### config.mk
export PLATFORM = asap7
export DESIGN_NAME = serial_subtractor
export DESIGN_NICKNAME = d
export VERILOG_FILES = /design/src/rtl/serial_subtractor.sv
export SDC_FILE = /design/constraint.sdc
export NUM_CORES = 1
export LEC_CHECK = 0
export BUFFER_PORTS_ARGS = -buffer_cell BUFx2_ASAP7_75t_R
export CORE_ASPECT_RATIO = 1.1
export CORE_MARGIN = 1
export CORE_UTILIZATION = 39
export CORNER = TC
export CTS_CLUSTER_SIZE = 12
export DETAILED_ROUTE_END_ITERATION = 6
export GPL_TIMING_DRIVEN = 0
export PLACE_DENSITY_LB_ADDON = 0.15
export SETUP_SLACK_MARGIN = 30.0
export SLEW_MARGIN = 20
export SYNTH_ARGS = -nofsm -noshare
export SYNTH_HDL_FRONTEND = slang
export SYNTH_SLANG_ARGS = --single-unit
### constraint.sdc
# times in ps, capacitances in fF
create_clock -name clk_i -period 480 [get_ports clk_i]
set_clock_uncertainty 10 [all_clocks]
set_input_delay 0 -clock clk_i [delete_from_list [all_inputs] [get_ports clk_i]]
set_output_delay 0 -clock clk_i [all_outputs]
set_load 1 [all_outputs]
### src/rtl/serial_subtractor.sv
// Bit-serial subtractor: DIFF = A - B - BIN over WIDTH bits, LSB first, one bit per clock.
// A single full-subtractor cell is reused every cycle; the borrow flop chains the bits.

module fs_cell (
  input  logic a_i,
  input  logic b_i,
  input  logic bin_i,
  output logic d_o,
  output logic bout_o
);
  assign d_o    = a_i ^ b_i ^ bin_i;
  assign bout_o = (~a_i & b_i) | (~(a_i ^ b_i) & bin_i);
endmodule

module serial_subtractor #(
  parameter int WIDTH = 8
) (
  input  logic             clk_i,
  input  logic             rst_n_i,
  input  logic             start_i,
  input  logic [WIDTH-1:0] a_i,
  input  logic [WIDTH-1:0] b_i,
  input  logic             bin_i,
  output logic             busy_o,
  output logic             done_o,
  output logic [WIDTH-1:0] diff_o,
  output logic             bout_o
);
  localparam int CW = $clog2(WIDTH + 1);
  localparam logic [CW-1:0] LAST = CW'(WIDTH - 1);

  typedef enum logic {
    IDLE = 1'b0,
    RUN  = 1'b1
  } state_t;

  state_t           state_q, state_d;
  logic [CW-1:0]    cnt_q, cnt_d;
  logic [WIDTH-1:0] shift_a_q, shift_a_d;
  logic [WIDTH-1:0] shift_b_q, shift_b_d;
  logic [WIDTH-1:0] res_q, res_d;
  logic             borrow_q, borrow_d;
  logic [WIDTH-1:0] diff_q, diff_d;
  logic             bout_q, bout_d;
  logic             done_q, done_d;

  logic bit_d;
  logic bit_bout;

  fs_cell u_cell (
    .a_i    (shift_a_q[0]),
    .b_i    (shift_b_q[0]),
    .bin_i  (borrow_q),
    .d_o    (bit_d),
    .bout_o (bit_bout)
  );

  always_ff @(posedge clk_i or negedge rst_n_i) begin
    if (!rst_n_i) begin
      state_q   <= IDLE;
      cnt_q     <= '0;
      shift_a_q <= '0;
      shift_b_q <= '0;
      res_q     <= '0;
      borrow_q  <= 1'b0;
      diff_q    <= '0;
      bout_q    <= 1'b0;
      done_q    <= 1'b0;
    end else begin
      state_q   <= state_d;
      cnt_q     <= cnt_d;
      shift_a_q <= shift_a_d;
      shift_b_q <= shift_b_d;
      res_q     <= res_d;
      borrow_q  <= borrow_d;
      diff_q    <= diff_d;
      bout_q    <= bout_d;
      done_q    <= done_d;
    end
  end

  always_comb begin
    state_d   = state_q;
    cnt_d     = cnt_q;
    shift_a_d = shift_a_q;
    shift_b_d = shift_b_q;
    res_d     = res_q;
    borrow_d  = borrow_q;
    diff_d    = diff_q;
    bout_d    = bout_q;
    done_d    = 1'b0;

    case (state_q)
      IDLE: begin
        if (start_i) begin
          shift_a_d = a_i;
          shift_b_d = b_i;
          borrow_d  = bin_i;
          cnt_d     = '0;
          state_d   = RUN;
        end
      end
      RUN: begin
        shift_a_d        = shift_a_q >> 1;
        shift_b_d        = shift_b_q >> 1;
        res_d            = res_q >> 1;
        res_d[WIDTH-1]   = bit_d;
        borrow_d         = bit_bout;
        cnt_d            = cnt_q + CW'(1);
        // Publish only the complete word so DIFF never shows partial bits.
        if (cnt_q == LAST) begin
          diff_d  = res_d;
          bout_d  = bit_bout;
          done_d  = 1'b1;
          state_d = IDLE;
        end
      end
      default: state_d = IDLE;
    endcase
  end

  assign busy_o = (state_q == RUN);
  assign done_o = done_q;
  assign diff_o = diff_q;
  assign bout_o = bout_q;
endmodule
### asap7_excerpts/config.mk
# From asap7/config.mk (excerpt)
# A value set with ?= is a default, which the design's own settings replace.
export DONT_USE_CELLS          = *x1p*_ASAP7* *xp*_ASAP7*
export DONT_USE_CELLS          += SDF* ICG*
export IO_PLACER_H             ?= M4
export IO_PLACER_V             ?= M5
export MIN_ROUTING_LAYER       ?= M2
export MIN_CLK_ROUTING_LAYER   ?= M4
export MAX_ROUTING_LAYER       ?= M7
### asap7_excerpts/tech.lef
# From asap7/lef/asap7_tech_1x_201209.lef (excerpt)
LAYER M2
  TYPE ROUTING ;
  DIRECTION HORIZONTAL ;
  WIDTH 0.018 ;
  PITCH 0.045 0.036 ;
END M2
LAYER M3
  TYPE ROUTING ;
  DIRECTION VERTICAL ;
  PITCH 0.036 ;
  WIDTH 0.018 ;
END M3
LAYER M4
  TYPE ROUTING ;
  DIRECTION HORIZONTAL ;
  PITCH 0.048 ;
  WIDTH 0.024 ;
END M4
LAYER M5
  TYPE ROUTING ;
  DIRECTION VERTICAL ;
  PITCH 0.048 ;
  WIDTH 0.024 ;
END M5
LAYER M6
  TYPE ROUTING ;
  DIRECTION HORIZONTAL ;
  PITCH 0.064 ;
  WIDTH 0.032 ;
END M6
LAYER M7
  TYPE ROUTING ;
  DIRECTION VERTICAL ;
  PITCH 0.064 ;
  WIDTH 0.032 ;
  TYPE ROUTING ;
  DIRECTION VERTICAL ;
END M7
# From asap7/lef/asap7sc7p5t_28_R_1x_220121a.lef (excerpt)
SITE asap7sc7p5t
  CLASS CORE ;
  SIZE 0.054 BY 0.270 ;
END asap7sc7p5t
### asap7_excerpts/setRC.tcl
# From asap7/setRC.tcl (excerpt)
# Resistance in kohm and capacitance in fF, per um of wire. Final timing uses extracted values instead.
set_layer_rc -layer M2 -resistance 4.62311E-02 -capacitance 1.84542E-01
set_layer_rc -layer M3 -resistance 3.63251E-02 -capacitance 1.53955E-01
set_layer_rc -layer M4 -resistance 2.03083E-02 -capacitance 1.89434E-01
set_layer_rc -layer M5 -resistance 1.93005E-02 -capacitance 1.71593E-01
set_layer_rc -layer M6 -resistance 1.18619E-02 -capacitance 1.76146E-01
set_layer_rc -layer M7 -resistance 1.25311E-02 -capacitance 1.47030E-01
set_wire_rc -signal -resistance 3.23151E-02 -capacitance 1.73323E-01
set_wire_rc -clock -resistance 5.13971E-02 -capacitance 1.44549E-01
### asap7_excerpts/cells.lib
/* Parts of the Liberty data used for synthesis and timing (excerpt, values as in the source).
   Cells: for some kinds of gate, the type with the most total area after synthesis (run 1). It also
   covers part of the worst setup path after synthesis (run 1). Delay tables are given for some arcs
   of that path, cut to the rows and columns near its slews and loads. Where several tables fit an
   arc's edges, the slowest sets its delay; tables that set no delay on this path are left out.
   Units and nominal conditions, the same in each file, are given once. Other cells, attributes and
   tables are omitted. */
/* asap7/lib/NLDM/asap7sc7p5t_AO_RVT_TT_nldm_211120.lib.gz */
library (asap7sc7p5t_AO_RVT_TT_nldm_211120) {
  delay_model : table_lookup;
  capacitive_load_unit (1,ff);
  leakage_power_unit : "1pW";
  time_unit : "1ps";
  voltage_unit : "1V";
  nom_temperature : 25;
  nom_voltage : 0.7;
  operating_conditions (PVT_0P7V_25C) {
    process : 1;
    temperature : 25;
    voltage : 0.7;
  }
  lu_table_template (delay_template_7x7_x1) {
    variable_1 : input_net_transition;
    variable_2 : total_output_net_capacitance;
  }
  cell (AOI21x1_ASAP7_75t_R) {
    area : 0.11664;
    leakage_power () {
      value : 126.959;
    }
    pin (Y) {
      direction : output;
      function : "(!A1 * !B) + (!A2 * !B)";
      timing () {
        related_pin : "B";
        timing_sense : negative_unate;
        timing_type : combinational;
        when : "(A1 * !A2)";
        cell_rise (delay_template_7x7_x1) {
          index_1 ("10, 20");
          index_2 ("0.36, 0.72");
          values ( \
            "10.3047, 11.7541", \
            "13.0771, 14.8806" \
          );
        }
      }
    }
    pin (A1) {
      direction : input;
      capacitance : 1.11252;
      rise_capacitance : 1.09883;
      fall_capacitance : 1.11252;
    }
    pin (A2) {
      direction : input;
      capacitance : 0.963289;
      rise_capacitance : 0.963289;
      fall_capacitance : 0.962465;
    }
    pin (B) {
      direction : input;
      capacitance : 1.13437;
      rise_capacitance : 1.13437;
      fall_capacitance : 1.1324;
    }
  }
}
/* asap7/lib/NLDM/asap7sc7p5t_INVBUF_RVT_TT_nldm_220122.lib.gz */
library (asap7sc7p5t_INVBUF_RVT_TT_nldm_211120) {
  lu_table_template (delay_template_7x7_x1) {
    variable_1 : input_net_transition;
    variable_2 : total_output_net_capacitance;
  }
  cell (BUFx3_ASAP7_75t_R) {
    area : 0.08748;
    pin (Y) {
      direction : output;
      function : "A";
      timing () {
        related_pin : "A";
        timing_sense : positive_unate;
        timing_type : combinational;
        cell_fall (delay_template_7x7_x1) {
          index_1 ("10, 20, 40");
          index_2 ("2.88, 5.76, 11.52");
          values ( \
            "20.5664, 24.3236, 30.9962", \
            "24.2364, 27.9728, 34.4761", \
            "30.5576, 34.4179, 41.1153" \
          );
        }
      }
    }
    pin (A) {
      direction : input;
      capacitance : 0.62959;
      rise_capacitance : 0.62959;
      fall_capacitance : 0.629566;
    }
  }
  cell (INVx1_ASAP7_75t_R) {
    area : 0.04374;
    leakage_power () {
      value : 51.1588;
    }
    pin (Y) {
      direction : output;
      function : "!A";
    }
    pin (A) {
      direction : input;
      capacitance : 0.619928;
      rise_capacitance : 0.619928;
      fall_capacitance : 0.619647;
    }
  }
}
/* asap7/lib/NLDM/asap7sc7p5t_OA_RVT_TT_nldm_211120.lib.gz */
library (asap7sc7p5t_OA_RVT_TT_nldm_211120) {
  cell (OA211x2_ASAP7_75t_R) {
    area : 0.11664;
    leakage_power () {
      value : 158.446;
    }
    pin (Y) {
      direction : output;
      function : "(A1 * B * C) + (A2 * B * C)";
    }
    pin (A1) {
      direction : input;
      capacitance : 0.488092;
      rise_capacitance : 0.483123;
      fall_capacitance : 0.488092;
    }
    pin (A2) {
      direction : input;
      capacitance : 0.516908;
      rise_capacitance : 0.516651;
      fall_capacitance : 0.516908;
    }
    pin (B) {
      direction : input;
      capacitance : 0.393812;
      rise_capacitance : 0.393812;
      fall_capacitance : 0.387549;
    }
    pin (C) {
      direction : input;
      capacitance : 0.404454;
      rise_capacitance : 0.404454;
      fall_capacitance : 0.395856;
    }
  }
}
/* asap7/lib/NLDM/asap7sc7p5t_SEQ_RVT_TT_nldm_220123.lib */
library (asap7sc7p5t_SEQ_RVT_TT_nldm_220123) {
  lu_table_template (delay_template_7x7) {
    variable_1 : input_net_transition;
    variable_2 : total_output_net_capacitance;
  }
  cell (DFFASRHQNx1_ASAP7_75t_R) {
    area : 0.37908;
    leakage_power () {
      value : 288.555;
    }
    pin (QN) {
      direction : output;
      function : "IQN";
      timing () {
        related_pin : "CLK";
        timing_sense : non_unate;
        timing_type : rising_edge;
        cell_fall (delay_template_7x7) {
          index_1 ("5, 10, 20");
          index_2 ("1.44, 2.88, 5.76, 11.52");
          values ( \
            "58.133, 67.2161, 80.6453, 102.26", \
            "59.8579, 68.9454, 82.3745, 103.994", \
            "63.2169, 72.3062, 85.7377, 107.359" \
          );
        }
      }
    }
    pin (CLK) {
      direction : input;
      capacitance : 0.462899;
      rise_capacitance : 0.462899;
      fall_capacitance : 0.461096;
    }
    pin (D) {
      direction : input;
      capacitance : 0.561679;
      rise_capacitance : 0.561679;
      fall_capacitance : 0.558755;
    }
    pin (RESETN) {
      direction : input;
      capacitance : 0.73979;
      rise_capacitance : 0.73979;
      fall_capacitance : 0.737324;
    }
    pin (SETN) {
      direction : input;
      capacitance : 1.07945;
      rise_capacitance : 1.07724;
      fall_capacitance : 1.07945;
    }
    ff (IQN,IQNN) {
      clear : "!SETN";
      clocked_on : "CLK";
      next_state : "!D";
      preset : "!RESETN";
    }
  }
}
/* asap7/lib/NLDM/asap7sc7p5t_SIMPLE_RVT_TT_nldm_211120.lib.gz */
library (asap7sc7p5t_SIMPLE_RVT_TT_nldm_211120) {
  lu_table_template (delay_template_7x7_x1) {
    variable_1 : input_net_transition;
    variable_2 : total_output_net_capacitance;
  }
  cell (NAND2x1_ASAP7_75t_R) {
    area : 0.08748;
    leakage_power () {
      value : 91.2355;
    }
    pin (Y) {
      direction : output;
      function : "(!A) + (!B)";
    }
    pin (A) {
      direction : input;
      capacitance : 0.990183;
      rise_capacitance : 0.990183;
      fall_capacitance : 0.953971;
    }
    pin (B) {
      direction : input;
      capacitance : 0.990331;
      rise_capacitance : 0.988843;
      fall_capacitance : 0.990331;
    }
  }
  cell (OR4x1_ASAP7_75t_R) {
    area : 0.10206;
    pin (Y) {
      direction : output;
      function : "(A) + (B) + (C) + (D)";
      timing () {
        related_pin : "A";
        timing_sense : positive_unate;
        timing_type : combinational;
        cell_fall (delay_template_7x7_x1) {
          index_1 ("20, 40, 80");
          index_2 ("0.72, 1.44, 2.88, 5.76");
          values ( \
            "34.8746, 38.9533, 45.5377, 56.5837", \
            "40.6072, 44.657, 51.1899, 62.2446", \
            "49.3428, 53.5045, 60.4767, 71.8602" \
          );
        }
      }
    }
    pin (A) {
      direction : input;
      capacitance : 0.596175;
      rise_capacitance : 0.596175;
      fall_capacitance : 0.592498;
    }
    pin (B) {
      direction : input;
      capacitance : 0.551855;
      rise_capacitance : 0.541074;
      fall_capacitance : 0.551855;
    }
    pin (C) {
      direction : input;
      capacitance : 0.547777;
      rise_capacitance : 0.537029;
      fall_capacitance : 0.547777;
    }
    pin (D) {
      direction : input;
      capacitance : 0.567232;
      rise_capacitance : 0.554792;
      fall_capacitance : 0.567232;
    }
  }
}
# [Word-level counts from Yosys, hierarchy flattened]
# Cells that the tools add are included.
[totals] input_bits=20 word_cells=34 reg_bits=40 out_inout_bits=11
[op_classes] eq_ne=2 n_addsub=1 mux=13 bitwise_logic=8 n_reduce_logical=1
[op_table] operator="one-hot mux 8 bit (2 select lines)" n=2
[op_table] operator="two-way mux 8 bit" n=2
[op_table] operator="one-hot mux 4 bit (2 select lines)" n=1
[op_table] operator="two-way mux 1 bit" n=5
[op_table] operator="adder 4 x 1 -> 4 bit (second input constant)" n=1
[op_table] operator="equality test 4 x 3 -> 1 bit (second input constant)" n=1
[op_table] operator="two-way mux 4 bit" n=1
[op_table] operator="one-hot mux 1 bit (2 select lines)" n=2
[op_table] operator="NOT 1 bit" n=3
[op_table] operator="AND 1 bit" n=2
[op_table] operator="inequality test 2 bit (second input constant)" n=1
[op_table] operator="AND reduction 2 bit" n=1
[op_table] operator="XOR 1 bit" n=2
[op_table] operator="bitwise OR 1 bit" n=1

# [Longest topological paths before layout]
# Gate-level depths: netlist (run 1).
[logic_depth] ltp_word=5 mapped_depth=5 depth_no_buf=4

# [Cells and area by module]
# From an unflattened synthesis (run 1), not the netlist that was laid out.
[unflattened] hier_cells=176 hier_area_um2=27.396
[by_module_without_submodules] module="serial_subtractor" area_per_inst_um2=27.046 instances=1 cells_each=173 seq_area_each_um2=14.784
[by_module_without_submodules] module="fs_cell" area_per_inst_um2=0.350 instances=1 cells_each=3 seq_area_each_um2=0.000

# [Worst setup path after synthesis (run 1)]
# OpenSTA, ideal clock, no wires.
[synth_path] path_kind="reg-to-reg" start="reg cnt_q[0]" end="reg bout_q, in the netlist bout_o" synth_period_minus_slack_ps=218.7 n_path_buf=1 arrival_time_ps=183.2 setup_time_ps=25.4 setup_slack_ps=261.3 t_required_ps=444.6 path_stages_with_launch=5 cell_sequence="DFFASRHQNx1 > OR4x1 > BUFx3 > OA21x2 > AOI21x1"
[synth_via] elab_chain_cells=2
[synth_lines] element="from (decl)" line="38" text="logic [CW-1:0] cnt_q, cnt_d;"
[synth_lines] element="from (signal assigned)" line="71" text="cnt_q <= cnt_d;"
[synth_lines] element="equality test 4 x 3 -> 1 bit" line="111" text="if (cnt_q == LAST) begin"
[synth_lines] element="AND reduction 2 bit (no source line)"
[synth_lines] element="to (signal assigned)" line="77" text="bout_q <= bout_d;"
[synth_lines] element="to (decl)" line="44" text="logic bout_q, bout_d;"
# Every way passes these cells.
# A chain may end at the register's enable or synchronous reset.

# [Worst setup path in the final report (run 1)]
[layout_path] start="reg state_q, in the netlist busy_o" end="out busy_o"
[layout_rtl] element="from (decl)" line="37" text="state_t state_q, state_d;"
[layout_rtl] element="from (signal assigned)" line="70" text="state_q <= state_d;"
[layout_rtl] element="to (decl)" line="24" text="output logic busy_o,"
# No word-level cell between the ends.

# [Use of the excerpt's cells after synthesis (run 1)]
[synth_cell_usage] lib_cell="DFFASRHQNx1" n=39 total_area_um2=14.784
[synth_cell_usage] lib_cell="AOI21x1" n=26 total_area_um2=3.033
[synth_cell_usage] lib_cell="OA211x2" n=17 total_area_um2=1.983
[synth_cell_usage] lib_cell="NAND2x1" n=19 total_area_um2=1.662
[synth_cell_usage] lib_cell="INVx1" n=19 total_area_um2=0.831
[synth_cell_usage] lib_cell="BUFx3" n=3 total_area_um2=0.262
[synth_cell_usage] lib_cell="OR4x1" n=1 total_area_um2=0.102
[synth_cell_usage] lib_cell="other types (13)" n=44 total_area_um2=4.272
[synth_cell_usage] lib_cell="all cells" n=168 total_area_um2=26.929

# [Worst setup path after synthesis (run 1), arc by arc]
# OpenSTA, ideal clock, no wires.
[synth_path_start] path_kind="reg-to-reg" launch_clk_at_ps=0.0
[synth_arcs] lib_cell="DFFASRHQNx1" pins="CLK to QN" edges="rise to fall" in_slew_ps=0.0 fanout=5 output_load_fF=3.73 cell_delay_ps=69.5
[synth_arcs] lib_cell="OR4x1" pins="A to Y" edges="fall to fall" in_slew_ps=43.6 fanout=2 output_load_fF=1.64 cell_delay_ps=46.4
[synth_arcs] lib_cell="BUFx3" pins="A to Y" edges="fall to fall" in_slew_ps=20.9 fanout=10 output_load_fF=6.37 cell_delay_ps=29.0
[synth_arcs] lib_cell="OA21x2" pins="A2 to Y" edges="fall to fall" in_slew_ps=18.9 fanout=1 output_load_fF=1.13 cell_delay_ps=27.2
[synth_arcs] lib_cell="AOI21x1" pins="B to Y" edges="fall to rise" in_slew_ps=10.4 fanout=1 output_load_fF=0.56 cell_delay_ps=11.2
[synth_capture] arrival_time_ps=183.2 t_required_ps=444.5 setup_slack_ps=261.3

==> results_dict.tcl, run 1 <==
set metrics [dict create \
    status "finished, final reports clean" \
    ctsHtreeMaxLevel 2 \
    powerDensity_nw_per_um2 11450 \
    ys_seq_elements 39 \
    dp_cells 297 \
    ys_dominant_reg_cell "DFFASRHQNx1" \
    min_period_ps 266.0 \
    synth_largest_area_cell "DFFASRHQNx1" \
    syn_to_final_growth_pct 34.54 \
    synth_top_area_share_pct 54.90 \
    yosysSeqAreaShare_pct 54.90 \
    rows 31 \
    tritoncts "built" \
    final_cells 348 \
    cp_data_arrival_time_ps 256 \
    cts_max_path_buffers 2 \
    avgSynthCellArea_um2 0.1603 \
    wl_per_cell_um 1.348 \
    ant_nets 0 \
    initial_core_util_pct 40.81 \
    hold_viol_final 0 \
    grt-ovfl-total 0 \
    grt_max_degree 40 \
    pin_count 31 \
    seqCellArea_um2 14.78 \
    worstMarginPinSlew_ps 170.6 \
    switchingPower_uw 150.4 \
    finalPower_uw 414.9 \
    max_freq_mhz 3760 \
    preCtsSetupSlack_ps 247.2 \
    internal_power_uw 264.5 \
    cp-start-kind "register" \
    rsz0062_at_grt "no" \
    ys_async_sr_fraction_pct 100.0 \
    peakVddDrop_mv 2.303 \
    clk_pin_slew_ps 33 \
    multi_input_area_um2 10.28 \
    drc 0 \
    cp-end-kind "output pin" \
    slew_viol_final 0 \
    crit_required_ps 470 \
    critPathKind "register to output pin" \
    finalSetupViolCount 0 \
    fillers 364 \
    switching_share_pct 36.25 \
    die_width_um 9.922 \
    via_per_inst 5.540 \
    nNetsFinal 308 \
    vias 1928 \
    leakagePower_uw 0.02434 \
    firstDrtPassIters 3 \
    wl_um 469 \
    portBuffers 29 \
    drv_cap 0 \
    clkLatencyLatePin_ps 52 \
    setup_ws_ps 214.0 \
    grt_pass1_wl_um 834 \
    dieArea_um2 106.3 \
    power_frac_comb_pct 44.6 \
    power_frac_clock_pct 10.0 \
    drive_gt1_share_pct 44.76 \
    synth.distinct_cells 20 \
    grtUsageTotal_pct 6.075 \
    placed_cell_area_um2 32.51 \
    grt_pass1_vias 1923 \
    numCtsBuffers 5 \
    synth.area.top_cells "DFFASRHQNx1 55%, AOI21x1 11%, OA211x2 7.4%" \
    slew_headroom_pct 46.70 \
    final_area_um2 36.23 \
    gp_congestion 0.5101 \
    dp_hpwl_um 326.4 \
    syn-cell-area_um2 26.93 \
    fin_crit_sh_pct 55.41 \
    core_area_um2 65.99 \
    synth_cells 168 \
    die_h_um 10.71 \
    drtIter0Drc 24 \
    hold_class "primary input to register" \
    pwr-share-seq_pct 45.4 \
    cts_setup_buffers 0 \
    fin_tns_setup_ps 0 \
    antenna_cells 0 \
    clockRootBuffer "BUFx2" \
    critPathMaxFanout 10 \
    cts_num_sinks 39 \
    synth_warnings 1 \
]
==> per-layer routing <==
metal / vias up / wire [um] / track usage (%) / share of wire, %
M1: 753 / - / - / -
M2: 1079 / 185 / 13.16 / 39
M3: 79 / 222 / 11.92 / 47
M4: 17 / 43 / 2.647 / 9.2
M5: 0 / 17 / 2.071 / 3.6
M6: 0 / 0 / 0 / 0
M7: - / 0 / 0 / 0
==> power groups by stage <==
stage,registers [uW],logic [uW],clock network (uW)
after floorplan,187,149,0
after global placement,192,177,0
after detailed placement,192,179,0
after CTS,189,187,41.8
after global routing,192,197,44.6
final,189,185,41.4
==> path summary, 6_finish.rpt <==
path | cells past startpoint | from | slack, ps | to
worst max register to register | 4 | busy_o | 246 | bout_o
worst min register to register | 1 | shift_a_q[1] | 43 | shift_a_q[0]
max in group asynchronous | 4 | rst_n_i | 410 | shift_b_q[2]
worst min-delay path | 6 | a_i[1] | 5 | shift_a_q[1]
worst max-delay path | 3 | busy_o | 214 | busy_o
min in group asynchronous | 4 | rst_n_i | 11 | done_o
==> kinds of logic after synthesis <==
family	share of synthesized area (%)
flops	54.90
other cells	0.1624
buf+inv	6.768
xor+xnor	1.191
compound gates	25.45
simple gates	10.77
fa+ha+maj	0.7580
==> cell usage after synthesis, drive strengths merged, types with 4 or more instances <==
master and n:
OA21 12, INV 19, NAND2 19, AO21 4
OA211 17, BUF 12, AND2 5, AOI21 26
DFFASRHQN 39, OR3 4
==> critical path: stages, from the launching register on <==
cell	delay (ps)
DFFASRHQNx1	81
INVx1	40
BUFx2	50
BUFx2	30
==> sequential cells by signal, indices dropped and copies added, names as in the netlist <==
| register | flops |
|---|---|
| borrow_q | 1 |
| bout_o | 1 |
| busy_o | 1 |
| cnt_q | 4 |
| diff_o | 8 |
| done_o | 1 |
| res_q | 7 |
| shift_a_q | 8 |
| shift_b_q | 8 |
==> area by class of cell <==
| cell class | count | area share, % |
|---|---|---|
| clock buffer | 6 | 1.207 |
| timing repair buffer | 74 | 14.89 |
| inverter | 19 | 2.294 |
| sequential | 39 | 40.80 |
| multi-input combinational | 97 | 28.37 |
| tap | 62 | 4.990 |
| tie | 39 | 4.708 |
| buffer | 12 | 2.736 |
==> placed cells by master (no fill, tap or decap), drive strengths merged <==
cell and n:
OR4 1, AOI22 1, AO21 4, OA211 17, AND2 5, FA 1, OR3 4, NOR2 2
DFFASRHQN 39, OA21 12, AND3 2, TIEHI 39, AOI21 26, NAND2 19, BUF 92, XNOR2 2
INV 19, OAI21 1
==> per-stage QoR <==
stage | utilization, % | hold WS, ps
after floorplan | - | -31.16
after global placement | 49.27 | 25.85
after detailed placement | 49.27 | 26.06
after CTS | 54.91 | 4.315
after global routing | 54.91 | 4.517
final | 54.91 | 4.716
==> what timing repair did <==
item	CTS	global route
endpoints found under the hold margin	60	0
hold buffers	45	0
gates resized for setup	0	0
Power figures use the tool's default switching activity.
==> run 2: changes to the inputs <==
- clock period: 480 -> 255 ps (I/O delays scaled with it)
==> results_dict.tcl, run 2 (same netlist as run 1, synthesis figures left out) <==
set metrics [dict create \
    clkLatencyLatePin_ps 52 \
    pin_count 31 \
    min_period_ps 219.9 \
    status "finished, final reports clean" \
    regToRegStartpoint "busy_o" \
    powerDensity_nw_per_um2 22210 \
    nNetsFinal 318 \
    crit_required_ps 281 \
    cp-end-kind "register" \
    tritoncts "built" \
    drc 0 \
    fillers 370 \
    wl_per_cell_um 1.352 \
    wl_um 484 \
    fin_crit_sh_pct 86.24 \
    grtUsageTotal_pct 6.102 \
    hold_path_depth 6 \
    syn_to_final_growth_pct 38.44 \
    dieArea_um2 106.3 \
    cts_num_sinks 39 \
    hold_class "primary input to register" \
    layout_commonest_cell "BUFx2" \
    leakagePower_uw 0.02635 \
    dp_hpwl_um 326.4 \
    ant_nets 0 \
    vias 1961 \
    core_area_um2 65.99 \
    numCtsBuffers 5 \
    hold_viol_final 0 \
    firstDrtPassIters 4 \
    layout_common_cells "85 x BUFx2, 39 x DFFASRHQNx1, 39 x TIEHIx1, 26 x AOI21x1, 19 x NAND2x1" \
    rsz0062_at_grt "yes" \
    fin_tns_setup_ps 0 \
    wl_m2_um 194 \
    portBuffers 29 \
    drv_cap 0 \
    cts_max_path_buffers 2 \
    slew_viol_final 0 \
    worst-r2r-cell-count 4 \
    min_to "shift_a_q[1]" \
    ctsHtreeMaxLevel 2 \
    critPathKind "register to register" \
    cp-start-kind "register" \
    clk_pin_slew_ps 33 \
    critPathMaxFanout 10 \
    cp_data_arrival_time_ps 246 \
    max_freq_mhz 4547 \
    antenna_cells 0 \
    drtIter0Drc 53 \
    worstMarginPinSlew_ps 170.3 \
    wl_m4_um 40 \
    r2r-end "diff_o[7]" \
    finalSetupViolCount 0 \
    finalPower_uw 828.1 \
    via_per_inst 5.478 \
    grt_pass1_wl_um 838 \
    m3_length_um 230 \
    grt-ovfl-total 0 \
    peakVddDrop_mv 4.296 \
    rows 31 \
    slew_headroom_pct 46.77 \
    clockRootBuffer "BUFx2" \
    die_h_um 10.71 \
    initial_core_util_pct 40.81 \
    die_width_um 9.922 \
    grt_max_degree 40 \
    min_from "a_i[1]" \
    grt_pass1_vias 1938 \
    rrSetupSlack_ps 35 \
    gp_congestion 0.5101 \
    drive_gt1_share_pct 46.96 \
]
-- run 2: cell count changes in the layout (fill, tap and decap cells not counted), sizes merged --
cell,previous run,this run
BUF,92,102
-- run 2: what timing repair did --
action,CTS,global route
resized for setup,3,2
endpoints found under the hold margin,60,0
pin swaps,0,1
gates cloned,0,0
hold buffers,43,0
setup endpoints to repair,10,9
setup buffers,5,7
-- run 2: final cells by class --
| cell class | instances | area [um2] | area share [%] |
|---|---|---|---|
| sequential | 39 | 14.78 | 39.66 |
| multi-input combinational | 97 | 10.28 | 27.57 |
| timing repair buffer | 84 | 6.299 | 16.89 |
| tap | 62 | 1.808 | 4.849 |
| tie | 39 | 1.706 | 4.576 |
| buffer | 12 | 1.123 | 3.011 |
| inverter | 19 | 0.8456 | 2.268 |
| clock buffer | 6 | 0.4374 | 1.173 |
-- run 2: through the flow --
stage / cell area (um2) / hold slack (ps) / std cells / util, % / worst slack, ps
floorplan: 28.59 / -31.16 / 206 / - / 36.31
finish: 37.28 / 4.766 / 358 / 56.50 / 35.09
global placement: 32.51 / 25.85 / 297 / 49.27 / 23.14
detailed placement: 32.51 / 26.06 / 297 / 49.27 / 22.22
global route: 37.28 / 4.211 / 358 / 56.50 / 28.88
CTS: 36.58 / 4.315 / 351 / 55.44 / 30.05
-- run 2: layer usage --
layer | vias up | GRT usage (%) | part of all wire [%]
M1 | 773 | - | -
M2 | 1097 | 13.23 | 40
M3 | 75 | 11.98 | 48
M4 | 16 | 2.647 | 8.3
M5 | 0 | 2.071 | 3.7
M6 | 0 | 0 | 0
M7 | - | 0 | 0
-- run 2: how the worst max path moves through the flow --
| stage | start | to | slack [ps] | cells after the start |
|---|---|---|---|---|
| 2_1_floorplan | cnt_q[0] | bout_o | 36 | 4 |
| 3_3_place_gp | busy_o | bout_o | 23 | 4 |
| 3_5_place_dp | busy_o | bout_o | 22 | 4 |
| 4_1_cts | busy_o | busy_o | 30 | 4 |
| 5_1_grt | busy_o | diff_o[7] | 29 | 4 |
| 6_report | busy_o | diff_o[7] | 35 | 4 |
-- run 2: worst max-delay path, stage by stage, from the launching register on --
cell and delay (ps):
DFFASRHQNx1 72, OR4x1 50, NOR2x1 20, BUFx6f 26
OA21x2 23
-- run 2: where the power goes --
group / leakage (uW) / switching [uW] / internal [uW]
Combinational: 0.0191 / 184 / 218
Sequential: 0.00686 / 54.4 / 293
Clock: 0.000409 / 53.8 / 24.0
Total: 0.0263 / 292 / 536
